==> src/rtl/level_select_multi_pkg.sv <==
// Shared types and helpers for the level selector: FSM states, index width, one-hot decode.
package level_select_pkg;

  typedef enum logic [1:0] {
    S_RSTPULSE,
    S_SELECT,
    S_LOCKED
  } state_e;

  function automatic int idx_width(input int n);
    return $clog2(n + 1);
  endfunction

  // 1-based index of the set bit; 0 when no bit is set. Covers up to 8 levels.
  function automatic logic [3:0] oh2idx(input logic [7:0] oh);
    logic [3:0] idx;
    idx = '0;
    for (int i = 0; i < 8; i++)
      if (oh[i]) idx = 4'(i + 1);
    return idx;
  endfunction

endpackage

==> src/rtl/level_select_multi_if.sv <==
// Keypad-in / level-out bundle of the level selector; slave side is the selector.
interface level_select_multi_if #(parameter int NUM_LEVELS = 3);
  import level_select_pkg::*;
  localparam int IDX_W = idx_width(NUM_LEVELS);

  logic [NUM_LEVELS-1:0] keypad_lvl;
  logic                  keypad_clr;
  logic [NUM_LEVELS-1:0] level;
  logic [IDX_W-1:0]      level_idx;
  logic                  end_signal;
  logic                  game_rst_n;
  logic                  err_multi;

  modport master (
    output keypad_lvl, keypad_clr,
    input  level, level_idx, end_signal, game_rst_n, err_multi
  );

  modport slave (
    input  keypad_lvl, keypad_clr,
    output level, level_idx, end_signal, game_rst_n, err_multi
  );
endinterface

==> src/rtl/level_select_multi_key_debounce.sv <==
// One keypad key: 2-FF synchroniser, stable-sample debounce, registered one-cycle press pulse.
module key_debounce #(
  parameter int DEBOUNCE_CYCLES = 4
) (
  input  logic clk,
  input  logic rst_n,
  input  logic raw,
  output logic level_o,
  output logic press_o
);
  localparam int CW = $clog2(DEBOUNCE_CYCLES + 1);

  logic [1:0]    sync;
  logic          level_d;
  logic [CW-1:0] cnt;

  always_ff @(posedge clk or negedge rst_n) begin
    if (!rst_n) begin
      sync    <= '0;
      level_o <= 1'b0;
      level_d <= 1'b0;
      press_o <= 1'b0;
      cnt     <= '0;
    end else begin
      sync    <= {sync[0], raw};
      level_d <= level_o;
      press_o <= level_o & ~level_d;
      // Any sample that agrees with the current state restarts the run.
      if (sync[1] != level_o) begin
        if (cnt == CW'(DEBOUNCE_CYCLES - 1)) begin
          level_o <= sync[1];
          cnt     <= '0;
        end else begin
          cnt <= cnt + 1'b1;
        end
      end else begin
        cnt <= '0;
      end
    end
  end
endmodule

==> src/rtl/level_select_multi.sv <==
// Difficulty selector: debounces level/clear keys, latches one unambiguous level, drives game reset.
// Optional LEVEL_SELECT_TIMEOUT_EN auto-selects DEFAULT_LEVEL after TIMEOUT_CYCLES in S_SELECT.
module level_select_multi
  import level_select_pkg::*;
#(
  parameter int NUM_LEVELS       = 3,
  parameter int DEBOUNCE_CYCLES  = 4,
  parameter int RST_PULSE_CYCLES = 2,
  parameter int TIMEOUT_CYCLES   = 1000,
  parameter int DEFAULT_LEVEL    = 1
) (
  input logic clk,
  input logic rst_n,
  level_select_multi_if.slave bus
);
  localparam int IDX_W = idx_width(NUM_LEVELS);
  localparam int RPW   = $clog2(RST_PULSE_CYCLES + 1);

  // Bit 0 is the clear key, bits NUM_LEVELS:1 are level keys 1..N.
  logic [NUM_LEVELS:0] raw_all, db, ev;

  assign raw_all = {bus.keypad_lvl, bus.keypad_clr};

  key_debounce #(.DEBOUNCE_CYCLES(DEBOUNCE_CYCLES)) u_key [NUM_LEVELS:0] (
    .clk     (clk),
    .rst_n   (rst_n),
    .raw     (raw_all),
    .level_o (db),
    .press_o (ev)
  );

  logic [NUM_LEVELS-1:0] lvl_ev, lvl_db;
  logic                  clr_ev, lone, err;
  logic                  unused_clr_db;

  assign lvl_ev        = ev[NUM_LEVELS:1];
  assign lvl_db        = db[NUM_LEVELS:1];
  assign clr_ev        = ev[0];
  assign unused_clr_db = db[0];
  assign lone          = ($countones(lvl_ev) == 1) && ((lvl_db & ~lvl_ev) == '0);

  state_e                state_q, state_d;
  logic [RPW-1:0]        rp_cnt_q, rp_cnt_d;
  logic [NUM_LEVELS-1:0] level_q, level_d;
  logic [IDX_W-1:0]      idx_q, idx_d;
  logic                  end_q, end_d;

`ifdef LEVEL_SELECT_TIMEOUT_EN
  localparam int TW = $clog2(TIMEOUT_CYCLES + 1);
  logic [TW-1:0] tmo_q, tmo_d;

  always_ff @(posedge clk or negedge rst_n) begin
    if (!rst_n) tmo_q <= '0;
    else        tmo_q <= tmo_d;
  end
`else
  localparam int unused_tmo_cfg = TIMEOUT_CYCLES + DEFAULT_LEVEL;
`endif

  always_ff @(posedge clk or negedge rst_n) begin
    if (!rst_n) begin
      state_q  <= S_RSTPULSE;
      rp_cnt_q <= '0;
      level_q  <= '0;
      idx_q    <= '0;
      end_q    <= 1'b0;
    end else begin
      state_q  <= state_d;
      rp_cnt_q <= rp_cnt_d;
      level_q  <= level_d;
      idx_q    <= idx_d;
      end_q    <= end_d;
    end
  end

  always_comb begin
    state_d  = state_q;
    rp_cnt_d = rp_cnt_q;
    level_d  = level_q;
    idx_d    = idx_q;
    end_d    = end_q;
    err      = 1'b0;
`ifdef LEVEL_SELECT_TIMEOUT_EN
    tmo_d    = tmo_q;
`endif
    // Clear outranks everything, including a same-cycle level press.
    if (clr_ev) begin
      state_d  = S_RSTPULSE;
      rp_cnt_d = '0;
      level_d  = '0;
      idx_d    = '0;
      end_d    = 1'b0;
    end else begin
      case (state_q)
        S_RSTPULSE: begin
          if (rp_cnt_q == RPW'(RST_PULSE_CYCLES - 1)) begin
            state_d  = S_SELECT;
            rp_cnt_d = '0;
`ifdef LEVEL_SELECT_TIMEOUT_EN
            tmo_d    = '0;
`endif
          end else begin
            rp_cnt_d = rp_cnt_q + 1'b1;
          end
        end
        S_SELECT: begin
          if (lvl_ev != '0) begin
            if (lone) begin
              state_d = S_LOCKED;
              level_d = lvl_ev;
              idx_d   = IDX_W'(oh2idx(8'(lvl_ev)));
              end_d   = 1'b1;
            end else begin
              err = 1'b1;
`ifdef LEVEL_SELECT_TIMEOUT_EN
              tmo_d = '0;
`endif
            end
          end
`ifdef LEVEL_SELECT_TIMEOUT_EN
          else if (tmo_q == TW'(TIMEOUT_CYCLES - 1)) begin
            state_d = S_LOCKED;
            level_d = NUM_LEVELS'(1) << (DEFAULT_LEVEL - 1);
            idx_d   = IDX_W'(DEFAULT_LEVEL);
            end_d   = 1'b1;
          end else begin
            tmo_d = tmo_q + 1'b1;
          end
`endif
        end
        S_LOCKED: ;
        default: state_d = S_RSTPULSE;
      endcase
    end
  end

  assign bus.level      = level_q;
  assign bus.level_idx  = idx_q;
  assign bus.end_signal = end_q;
  assign bus.game_rst_n = (state_q != S_RSTPULSE);
  assign bus.err_multi  = err;

endmodule
==> src/flat_wrapper.sv <==
// flat-port wrapper written by rule: the top's interface ports become plain ports
module level_select_multi_flat import level_select_pkg::*;
#(
  parameter int NUM_LEVELS       = 3,
  parameter int DEBOUNCE_CYCLES  = 4,
  parameter int RST_PULSE_CYCLES = 2,
  parameter int TIMEOUT_CYCLES   = 1000,
  parameter int DEFAULT_LEVEL    = 1
)
  (clk, rst_n, bus_keypad_lvl, bus_keypad_clr, bus_level, bus_level_idx, bus_end_signal, bus_game_rst_n, bus_err_multi);
  level_select_multi_if #(.NUM_LEVELS(NUM_LEVELS)) bus_i ();
  input logic clk;
  input logic rst_n;
  input wire logic [$bits(bus_i.keypad_lvl)-1:0] bus_keypad_lvl;
  input wire logic [$bits(bus_i.keypad_clr)-1:0] bus_keypad_clr;
  output wire logic [$bits(bus_i.level)-1:0] bus_level;
  output wire logic [$bits(bus_i.level_idx)-1:0] bus_level_idx;
  output wire logic [$bits(bus_i.end_signal)-1:0] bus_end_signal;
  output wire logic [$bits(bus_i.game_rst_n)-1:0] bus_game_rst_n;
  output wire logic [$bits(bus_i.err_multi)-1:0] bus_err_multi;
  assign bus_i.keypad_lvl = bus_keypad_lvl;
  assign bus_i.keypad_clr = bus_keypad_clr;
  assign bus_level = bus_i.level;
  assign bus_level_idx = bus_i.level_idx;
  assign bus_end_signal = bus_i.end_signal;
  assign bus_game_rst_n = bus_i.game_rst_n;
  assign bus_err_multi = bus_i.err_multi;
  level_select_multi #(.NUM_LEVELS(NUM_LEVELS), .DEBOUNCE_CYCLES(DEBOUNCE_CYCLES), .RST_PULSE_CYCLES(RST_PULSE_CYCLES), .TIMEOUT_CYCLES(TIMEOUT_CYCLES), .DEFAULT_LEVEL(DEFAULT_LEVEL)) u_core (.clk(clk), .rst_n(rst_n), .bus(bus_i));
endmodule
==> config.mk <==
export PLATFORM = asap7
export DESIGN_NAME = level_select_multi_flat
export DESIGN_NICKNAME = d
export VERILOG_FILES = /design/src/rtl/level_select_multi_pkg.sv /design/src/rtl/level_select_multi_if.sv /design/src/rtl/level_select_multi_key_debounce.sv /design/src/rtl/level_select_multi.sv /design/src/flat_wrapper.sv
export SDC_FILE = /design/constraint.sdc
export NUM_CORES = 1
export LEC_CHECK = 0
export BUFFER_PORTS_ARGS = -buffer_cell BUFx4_ASAP7_75t_R
export CELL_PAD_IN_SITES_DETAIL_PLACEMENT = 1
export CELL_PAD_IN_SITES_GLOBAL_PLACEMENT = 2
export CORE_ASPECT_RATIO = 0.75
export CORE_MARGIN = 0.5
export CORE_UTILIZATION = 40
export CORNER = TC
export DETAILED_ROUTE_END_ITERATION = 6
export PLACE_DENSITY = 0.72
export SYNTH_ARGS = -nofsm -noshare
export SYNTH_HDL_FRONTEND = slang
export SYNTH_HIERARCHICAL = 1
export SYNTH_MINIMUM_KEEP_SIZE = 0
export SYNTH_SLANG_ARGS = --single-unit
==> constraint.sdc <==
# times in ps, capacitances in fF
create_clock -name clk -period 629 [get_ports clk]
set_clock_uncertainty 20 [all_clocks]
set_input_delay 94.35 -clock clk [delete_from_list [all_inputs] [get_ports clk]]
set_output_delay 94.35 -clock clk [all_outputs]
set_load 2 [all_outputs]
==> impl_metrics.py, run 1 <==
metrics = {
    "run_status": {
        "outcome": "complete, no violations",
    },
    "logic_synthesis": {
        "synth_seq_cells": 42,
        "synth_cell_types": 25,
        "avgSynthCellArea_um2": 0.1698,
        "synth_area_um2": 25.81,
        "ys_warn_count": 37,
        "synthArstFlopShare_pct": 100.0,
        "ys_seq_area_share_pct": 61.69,
        "synthCells": 152,
        "ys.flop_type": "DFFASRHQNx1",
    },
    "timing": {
        "slew_violations": 0,
        "whs_ps": 21.36,
        "fmax_mhz": 2477,
        "tns_ps": 0,
        "layout_setup_ws_ps": 225.3,
        "finalSetupViolCount": 0,
        "period_share_pct": 64.18,
        "fin_crit_ps": 403.7,
        "worstMarginPinSlew_ps": 97.61,
        "hold_viol": 0,
        "slew_headroom_pct": 69.50,
        "rsz0062_at_grt": "false",
    },
    "worst_setup_path": {
        "crit_type": "register to output pin",
        "slowest_delay_ps": 74,
        "cp_cell_sequence": "INVx1, NOR2x2, AND4x1, AOI21x1, AND3x1, BUFx4",
        "cpMaxStageDelayCell": "DFFASRHQNx1",
        "critical_path.endpoint_type": "output pin",
        "critPathLaunchType": "register",
        "worstPathArrival_ps": 289,
        "cp_top_family": "simple AND/OR/NAND/NOR gates",
        "path_max_fanout": 8,
        "critical_path_buf_inv_count": 2,
        "cp.required_ps": 515,
    },
    "cells_and_area": {
        "instances_no_fill": 259,
        "fillers": 382,
        "antennaDiodeCount": 0,
        "post-route-util_pct": 49.17,
        "syn2layout_area_growth_pct": 18.76,
        "drive_gt1_share_pct": 28.71,
        "final_cell_mix": "DFFASRHQNx1 (42), TIEHIx1 (42), INVx1 (28)",
        "nets": 214,
        "post-route-cell-area_um2": 30.65,
    },
    "place": {
        "dp_cells": 251,
        "pre_cts_ws_ps": 289.7,
        "dpl-instance-area_um2": 30.06,
        "place_congestion": 0.5389,
        "place_hpwl_um": 268.8,
        "numPortBuffers": 13,
    },
    "detailed_routing": {
        "firstDrtPassIters": 2,
        "first_iter_violations": 38,
        "wire_per_inst_um": 1.382,
        "drc_errors": 0,
        "via_count": 1412,
        "vias_per_cell": 5.452,
        "routed_wl_um": 358,
        "ant_nets": 0,
    },
    "floorplanning": {
        "ios": 14,
        "fp.dieH_um": 7.956,
        "start_util_pct": 41.40,
        "coreArea_um2": 62.33,
        "die_area_um2": 81.74,
        "rows": 25,
        "dieWidth_um": 10.27,
    },
    "cts": {
        "postCtsSetupBuffers": 0,
        "h-tree-depth": 2,
        "clockBufferDepth": 2,
        "cts-root-buf": "BUFx2",
        "cts_resized": 0,
        "cts_hold_buf": 0,
        "numCtsBuffers": 5,
        "path_clk_slew_ps": 36,
        "clkLatencyLatePin_ps": 53,
        "tritoncts": "done",
        "cts.sink_count": 42,
    },
    "flow_run": {
        "drv_cap": 0,
    },
    "global_route": {
        "grt_use_total_pct": 6.203,
        "grt.overflow.total": 0,
        "grt_pass1_wl_um": 634,
        "grt_pass1_vias": 1469,
        "grt_max_degree": 43,
    },
    "power_and_ir_drop": {
        "ir_drop_v": 0.001569,
        "p_total_uw": 269.0,
        "p_leak_nw": 18.47,
        "p_per_area_nw_per_um2": 8778,
    },
    "hold_path": {
        "min_path_type": "register to register",
    },
}
[state kept, by name (all words and copies together) (netlist names)]
name                   flops
u_core/u_key/cnt          12
u_core/bus.level_idx       2
u_core/bus.level           3
u_core/u_key/level_o       4
u_core/u_key/sync          8
u_core/rp_cnt_q            2
u_core/bus.end_signal      1
u_core/state_q             2
u_core/u_key/press_o       4
u_core/u_key/level_d       4
[power breakdown]
part | internal [mW] | total (mW) | switching [mW]
Combinational | 0.0586 | 0.113 | 0.0539
Sequential | 0.102 | 0.120 | 0.0181
Clock | 0.0119 | 0.0363 | 0.0244
[metal layers]
metal / global-route usage, % / wire length [um] / up-vias
M7: 0 / 0 / -
M6: 0 / 0 / 0
M5: 2.204 / 9 / 0
M4: 2.128 / 14 / 11
M3: 12.53 / 182 / 37
M2: 13.49 / 151 / 816
M1: - / - / 548
[cell type report]
| type | instances | area (um2) | share of cell area [%] |
|---|---|---|---|
| clock buffers | 7 | 0.5103 | 1.665 |
| clock inverters | 1 | 0.07290 | 0.2379 |
| inverters | 28 | 1.225 | 3.996 |
| multi-input cells | 76 | 8.296 | 27.07 |
| flip-flops and latches | 42 | 15.92 | 51.95 |
| well taps | 50 | 1.458 | 4.757 |
| tie cells | 42 | 1.837 | 5.994 |
| repair buffers | 13 | 1.327 | 4.329 |
[path summary, 6_finish.rpt]
kind	endpoint	slack [ps]	cells past startpoint	startpoint
setup / recovery	bus_err_multi	225	6	u_core/u_key[3]/level_o
hold / removal	u_core/u_key[0]/sync[1]	21	1	u_core/u_key[0]/sync[0]
min in group asynchronous	u_core/u_key[2]/cnt[2]	32	1	rst_n
setup reg to reg	u_core/bus.level_idx[0]	355	5	u_core/u_key[3]/level_o
max in group asynchronous	u_core/u_key[1]/sync[1]	527	1	rst_n
hold reg to reg	u_core/u_key[0]/sync[1]	21	1	u_core/u_key[0]/sync[0]
[Yosys cell counts, drive strengths merged (2+ instances only)]
cell type	number	area share, %
DFFASRHQN	42	62
INV	28	4.7
AND2	14	4.7
NAND2	8	2.7
NOR2	8	2.9
XOR2	8	5.0
AND3	7	2.4
OA211	7	3.2
AOI21	6	2.7
TIEHI	5	0.85
AO221	4	2.4
OA21	2	0.79
OAI21	2	0.90
OR2	2	0.68
[cells by family (layout without fill, tap and decap cells)]
family	Yosys count	in the layout	synth area share, %
buffers and inverters	29	49	5.311
xor gates and xnor gates	9	9	5.593
other	5	42	0.8475
and+or+nand+nor	42	42	14.63
AOI/OAI and AO/OA	25	25	11.92
DFF	42	42	61.69
Note: power is estimated with default switching activity, not from simulation.
==> run 2, diff against run 1 <==
- ABC_AREA: not set -> 1
- PLACE_DENSITY: 0.72 -> 0.73
- clock period: 629 -> 390 ps (I/O delays scaled with it)
==> run 2 against run 1 <==
Sequential power grew 62%. Sequential cell count is the same. Critical path depth up 2. Die area rose by 11%. Clock power is 64% higher. Global-route usage fell by 0.16 points. Power grew 88%. Sequential share of layout area fell by 6.0 points. Core utilization shrank 0.49 points. Setup slack got worse by 200 ps. Final area up 13%.
==> impl_metrics.py, run 2 <==
metrics = {
    "cts": {
        "path_clk_slew_ps": 39,
        "cts.sink_count": 42,
        "numCtsBuffers": 5,
        "cts_resized": 0,
        "cts-root-buf": "BUFx2",
        "h-tree-depth": 2,
        "tritoncts": "done",
        "clkLatencyLatePin_ps": 54,
        "clockBufferDepth": 2,
        "cts_hold_buf": 9,
        "postCtsSetupBuffers": 0,
    },
    "place": {
        "place_hpwl_um": 289.1,
        "place_congestion": 0.5226,
        "pre_cts_ws_ps": 91.07,
        "dp_cells": 286,
        "numPortBuffers": 13,
    },
    "worst_setup_path": {
        "critPathLaunchType": "register",
        "cpMaxStageDelayCell": "DFFASRHQNx1",
        "crit_end": "bus_err_multi",
        "cp-startpoint": "u_core/u_key[3]/level_o",
        "critical_path.endpoint_type": "output pin",
        "worstPathArrival_ps": 285,
        "r2r_cells": 9,
        "r2r_slack_ps": 114,
        "r2r-start": "u_core/u_key[3]/level_o",
        "r2r-end": "u_core/bus.level[1]",
        "crit_type": "register to output pin",
        "slowest_delay_ps": 78,
        "cp_cell_sequence": "INVx2, INVx1, NOR2x1, NOR2x2, AND2x2, NAND2x1, AND4x1, BUFx4",
        "cp.required_ps": 312,
        "path_max_fanout": 4,
    },
    "floorplanning": {
        "ios": 14,
        "dieWidth_um": 10.84,
        "die_area_um2": 90.86,
        "fp.dieH_um": 8.381,
        "start_util_pct": 40.78,
        "coreArea_um2": 71.25,
        "rows": 27,
    },
    "cells_and_area": {
        "top_register": "u_core/u_key/cnt",
        "instances_no_fill": 303,
        "largest_reg_flops": 12,
        "top_regs": "u_core/u_key/cnt: 12 flops, u_core/u_key/sync: 8 flops",
        "nets": 254,
        "drive_gt1_share_pct": 24.50,
        "antennaDiodeCount": 0,
        "syn2layout_area_growth_pct": 19.37,
        "fillers": 459,
        "multi_input_area_um2": 10.53,
        "regArea_um2": 15.92,
        "final_cell_mix": "DFFASRHQNx1 (42), TIEHIx1 (42), INVx1 (34)",
    },
    "logic_synthesis": {
        "avgSynthCellArea_um2": 0.1588,
        "synth_commonest_cells": "DFFASRHQNx1 (42), INVx1 (34), NAND2x1 (19), NOR2x1 (19), OAI21x1 (11)",
        "ys_warn_count": 37,
        "synthArstFlopShare_pct": 100.0,
        "synth_cell_types": 26,
        "yosysMostFrequentCell": "DFFASRHQNx1",
        "synth_area_um2": 29.06,
        "synth_seq_cells": 42,
        "synth_top_area_share_pct": 54.79,
        "ys.flop_type": "DFFASRHQNx1",
        "synth.area.top_cells": "DFFASRHQNx1 (55%), NAND2x1 (5.7%), NOR2x1 (5.7%)",
        "synthCells": 183,
        "yosys.area.top_type": "DFFASRHQNx1",
        "ys_seq_area_share_pct": 54.79,
    },
    "timing": {
        "slew_violations": 0,
        "tns_ps": 0,
        "slew_headroom_pct": 69.83,
        "rsz0062_at_grt": "false",
        "hold_viol": 0,
        "worstMarginPinSlew_ps": 96.54,
        "whs_ps": 10.33,
        "finalSetupViolCount": 0,
        "fin_crit_ps": 363.0,
        "layout_setup_ws_ps": 26.97,
        "period_share_pct": 93.08,
        "fmax_mhz": 2755,
    },
    "global_route": {
        "grt_util_m4_pct": 2.333,
        "grt_max_degree": 43,
        "grt_pass1_vias": 1573,
        "grt_pass1_wl_um": 690,
        "grt.m3_usage_pct": 12.49,
        "grt.overflow.total": 0,
        "grtUsagem2_pct": 12.69,
        "grt.busiest_layer": "M2",
        "grt_use_total_pct": 6.047,
    },
    "hold_path": {
        "min_path_type": "input pin to asynchronous set/reset pin",
    },
    "detailed_routing": {
        "wire_per_inst_um": 1.271,
        "first_iter_violations": 30,
        "drc_errors": 0,
        "routed_wl_um": 385,
        "firstDrtPassIters": 4,
        "ant_nets": 0,
        "via_count": 1529,
        "vias_per_cell": 5.046,
    },
    "power_and_ir_drop": {
        "p_per_area_nw_per_um2": 14600,
        "swShare_pct": 44.34,
        "p_switching_uw": 224.5,
        "ir_drop_v": 0.003478,
        "p_int_uw": 281.9,
        "p_total_uw": 506.4,
        "combPwrFrac_pct": 49.8,
        "sequentialPowerShare_pct": 38.4,
        "p_clk_share_pct": 11.8,
        "p_leak_nw": 19.84,
    },
    "run_status": {
        "outcome": "complete, no violations",
    },
    "flow_run": {
        "drv_cap": 0,
    },
}
## run 2: cell type report
| class | count | area share [%] |
|---|---|---|
| inverters | 45 | 6.473 |
| multi-input cells | 90 | 30.35 |
| tie cells | 42 | 5.296 |
| flip-flops and latches | 42 | 45.90 |
| clock inverters | 2 | 0.4624 |
| repair buffers | 22 | 5.717 |
| clock buffers | 6 | 1.261 |
| well taps | 54 | 4.540 |
## run 2: worst max-delay path, delay by kind of cell (launching register included)
family                 cells  cell delay [ps]
flip-flops                 1               78
buffers and inverters      3               60
AND/OR/NAND/NOR            5               92
## run 2: power by group through the flow
stage | combinational (mW) | sequential (mW) | clock (mW)
2_1_floorplan | 0.216 | 0.196 | 0
3_3_place_gp | 0.249 | 0.198 | 0
3_5_place_dp | 0.253 | 0.200 | 0
4_1_cts | 0.255 | 0.195 | 0.0619
5_1_grt | 0.266 | 0.198 | 0.0652
6_report | 0.252 | 0.195 | 0.0596
## run 2: how the worst min path moves through the flow
stage,from,depth (start not counted),to,slack (ps)
after CTS,rst_n,2,u_core/u_key[0]/cnt[0],10
after global routing,rst_n,2,u_core/u_key[0]/cnt[0],8
after detailed placement,u_core/u_key[2]/sync[0],1,u_core/u_key[2]/sync[1],27
final,rst_n,2,u_core/u_key[0]/cnt[0],10
after global placement,u_core/u_key[2]/sync[0],1,u_core/u_key[2]/sync[1],27
after floorplan,rst_n,0,u_core/bus.end_signal,17
## run 2: stage by stage
| stage | utilization [%] | area [um2] |
|---|---|---|
| after floorplan | - | 30.68 |
| after global placement | 46.92 | 33.43 |
| after detailed placement | 46.92 | 33.43 |
| after CTS | 48.68 | 34.69 |
| after global routing | 48.68 | 34.69 |
| final | 48.68 | 34.69 |
## run 2: cell families after synthesis
| group | after synthesis | share of synthesized area (%) |
|---|---|---|
| and+or+nand+nor | 64 | 24.64 |
| buffers and inverters | 46 | 8.229 |
| DFF | 42 | 54.79 |
| AOI/OAI and AO/OA | 18 | 6.974 |
| xor gates and xnor gates | 8 | 4.616 |
| other | 5 | 0.7526 |
## run 2: layer usage
metal / routed length (um) / up-vias
M7: 0 / -
M6: 0 / 0
M5: 8 / 0
M4: 16 / 9
M3: 204 / 30
M2: 155 / 878
M1: - / 612
==> run 3, diff against run 2 <==
- RECOVER_POWER: not set -> 25
==> run 3 against run 2 <==
Worst hold slack better by 8.3 ps. Global-route usage stayed put. Non-clock buffer count stayed put. Critical path depth stayed put. Critical path type unchanged. Clock-buffer cell count stayed put. Sequential cell count stayed put.
==> impl_metrics.py, run 3 (synthesis results as in run 2) <==
metrics = {
    "run_status": {
        "outcome": "complete, no violations",
    },
    "detailed_routing": {
        "ant_nets": 0,
        "m4_wirelength_um": 16,
        "highest_layer": "M5",
        "via_count": 1529,
        "wire_per_inst_um": 1.271,
        "routedLengthm2_um": 155,
        "firstDrtPassIters": 4,
        "drc_errors": 0,
        "wl_m3_um": 204,
        "vias_per_cell": 5.046,
        "first_iter_violations": 30,
        "routed_wl_um": 385,
    },
    "worst_setup_path": {
        "r2r-end": "u_core/bus.level[1]",
        "cp-startpoint": "u_core/u_key[3]/level_o",
        "cp.required_ps": 312,
        "path_max_fanout": 4,
        "r2r-start": "u_core/u_key[3]/level_o",
        "critical_path_buf_inv_count": 3,
        "crit_end": "bus_err_multi",
        "cp_num_cells": 8,
        "cp_cell_sequence": "INVx2, INVx1, NOR2x1, NOR2x2, AND2x2, NAND2x1, AND4x1, BUFx4",
        "cpMaxStageDelayCell": "DFFASRHQNx1",
        "r2r_cells": 9,
        "worstPathArrival_ps": 285,
        "cp_top_family": "simple AND/OR/NAND/NOR gates",
        "critPathLaunchType": "register",
        "r2r_slack_ps": 114,
        "critical_path.endpoint_type": "output pin",
        "crit_type": "register to output pin",
        "slowest_delay_ps": 78,
    },
    "timing": {
        "period_share_pct": 93.08,
        "whs_ps": 18.68,
        "rsz0062_at_grt": "false",
        "fmax_mhz": 2755,
        "slew_headroom_pct": 44.39,
        "tns_ps": 0,
        "slew_violations": 0,
        "hold_viol": 0,
        "fin_crit_ps": 363.0,
        "finalSetupViolCount": 0,
        "worstMarginPinSlew_ps": 177.9,
    },
    "power_and_ir_drop": {
        "sequentialPowerShare_pct": 38.4,
        "p_int_uw": 281.8,
        "swShare_pct": 44.34,
        "p_clk_share_pct": 11.8,
        "p_switching_uw": 224.5,
        "p_per_area_nw_per_um2": 14610,
        "p_leak_nw": 19.79,
        "combPwrFrac_pct": 49.8,
        "ir_drop_v": 0.003478,
    },
    "place": {
        "place_hpwl_um": 289.1,
        "numPortBuffers": 13,
        "place_congestion": 0.5226,
    },
    "cts": {
        "cts_hold_buf": 9,
        "clockBufferDepth": 2,
        "tritoncts": "done",
        "postCtsSetupBuffers": 0,
        "cts_resized": 0,
        "clkLatencyLatePin_ps": 54,
        "cts.sink_count": 42,
        "path_clk_slew_ps": 39,
        "h-tree-depth": 2,
        "cts-root-buf": "BUFx2",
        "numCtsBuffers": 5,
    },
    "cells_and_area": {
        "syn2layout_area_growth_pct": 19.27,
        "drive_gt1_share_pct": 24.50,
        "largest_reg_flops": 12,
        "top_register": "u_core/u_key/cnt",
        "nets": 254,
        "final_cell_mix": "DFFASRHQNx1 (42), TIEHIx1 (42), INVx1 (34)",
        "top_regs": "u_core/u_key/cnt: 12 flops, u_core/u_key/sync: 8 flops",
        "antennaDiodeCount": 0,
    },
    "floorplanning": {
        "dieWidth_um": 10.84,
        "coreArea_um2": 71.25,
        "ios": 14,
        "rows": 27,
        "die_area_um2": 90.86,
        "start_util_pct": 40.78,
        "fp.dieH_um": 8.381,
    },
    "global_route": {
        "grt_max_degree": 43,
        "grt_pass1_wl_um": 690,
        "grt_use_total_pct": 6.047,
        "grt.overflow.total": 0,
        "grt_pass1_vias": 1573,
    },
    "hold_path": {
        "min_from": "bus_keypad_lvl[0]",
        "min_path_type": "input pin to register",
    },
    "flow_run": {
        "drv_cap": 0,
    },
}
-- run 3: layout make-up --
class / instances / area [um2]
Clock buffer: 6 / 0.4374
Sequential cell: 42 / 15.92
Inverter: 45 / 2.245
Tap cell: 54 / 1.575
Clock inverter: 2 / 0.1604
Fill cell: 458 / 36.60
Timing Repair Buffer: 22 / 1.954
Tie cell: 42 / 1.837
Multi-Input combinational cell: 90 / 10.53
-- run 3: metrics by stage --
stage          worst slack (ps)  power, mW  instance area [um2]  utilization, %  std cells
2_1_floorplan             118.6     0.4118                30.68               -        220
3_3_place_gp              94.36     0.4467                33.43           46.92        286
3_5_place_dp              91.07     0.4520                33.43           46.92        286
4_1_cts                   22.57     0.5119                34.69           48.68        303
5_1_grt                   12.59     0.5291                34.66           48.64        303
6_report                  26.97     0.5063                34.66           48.64        303
-- run 3: worst reg2reg max path, delay by kind of cell (launching register included) --
kind | cells | stage delay [ps]
buffers and inverters | 3 | 51
AOI/OAI and AO/OA | 2 | 42
and+or+nand+nor | 4 | 67
DFF | 1 | 78
-- run 3: worst min-delay path by stage --
stage | endpoint | slack (ps) | depth (start not counted)
after detailed placement | u_core/u_key[2]/sync[1] | 27 | 1
after global placement | u_core/u_key[2]/sync[1] | 27 | 1
final | u_core/u_key[1]/sync[0] | 19 | 3
after global routing | u_core/u_key[3]/sync[0] | 13 | 3
after floorplan | u_core/bus.end_signal | 17 | 0
after CTS | u_core/u_key[0]/cnt[0] | 10 | 2
-- run 3: layer usage --
layer  vias up  global-route usage (%)
M7           -                       0
M6           0                       0
M5           0                   2.016
M4           9                   2.333
M3          30                   12.49
M2         878                   12.69
M1         612                       -
-- run 3: power by group through the flow --
stage                     Sequential, mW  Clock [mW]  Combinational [mW]
after floorplan                    0.196           0               0.216
after global placement             0.198           0               0.249
after detailed placement           0.200           0               0.253
after CTS                          0.195      0.0619               0.255
after global routing               0.198      0.0652               0.266
final                              0.195      0.0596               0.252
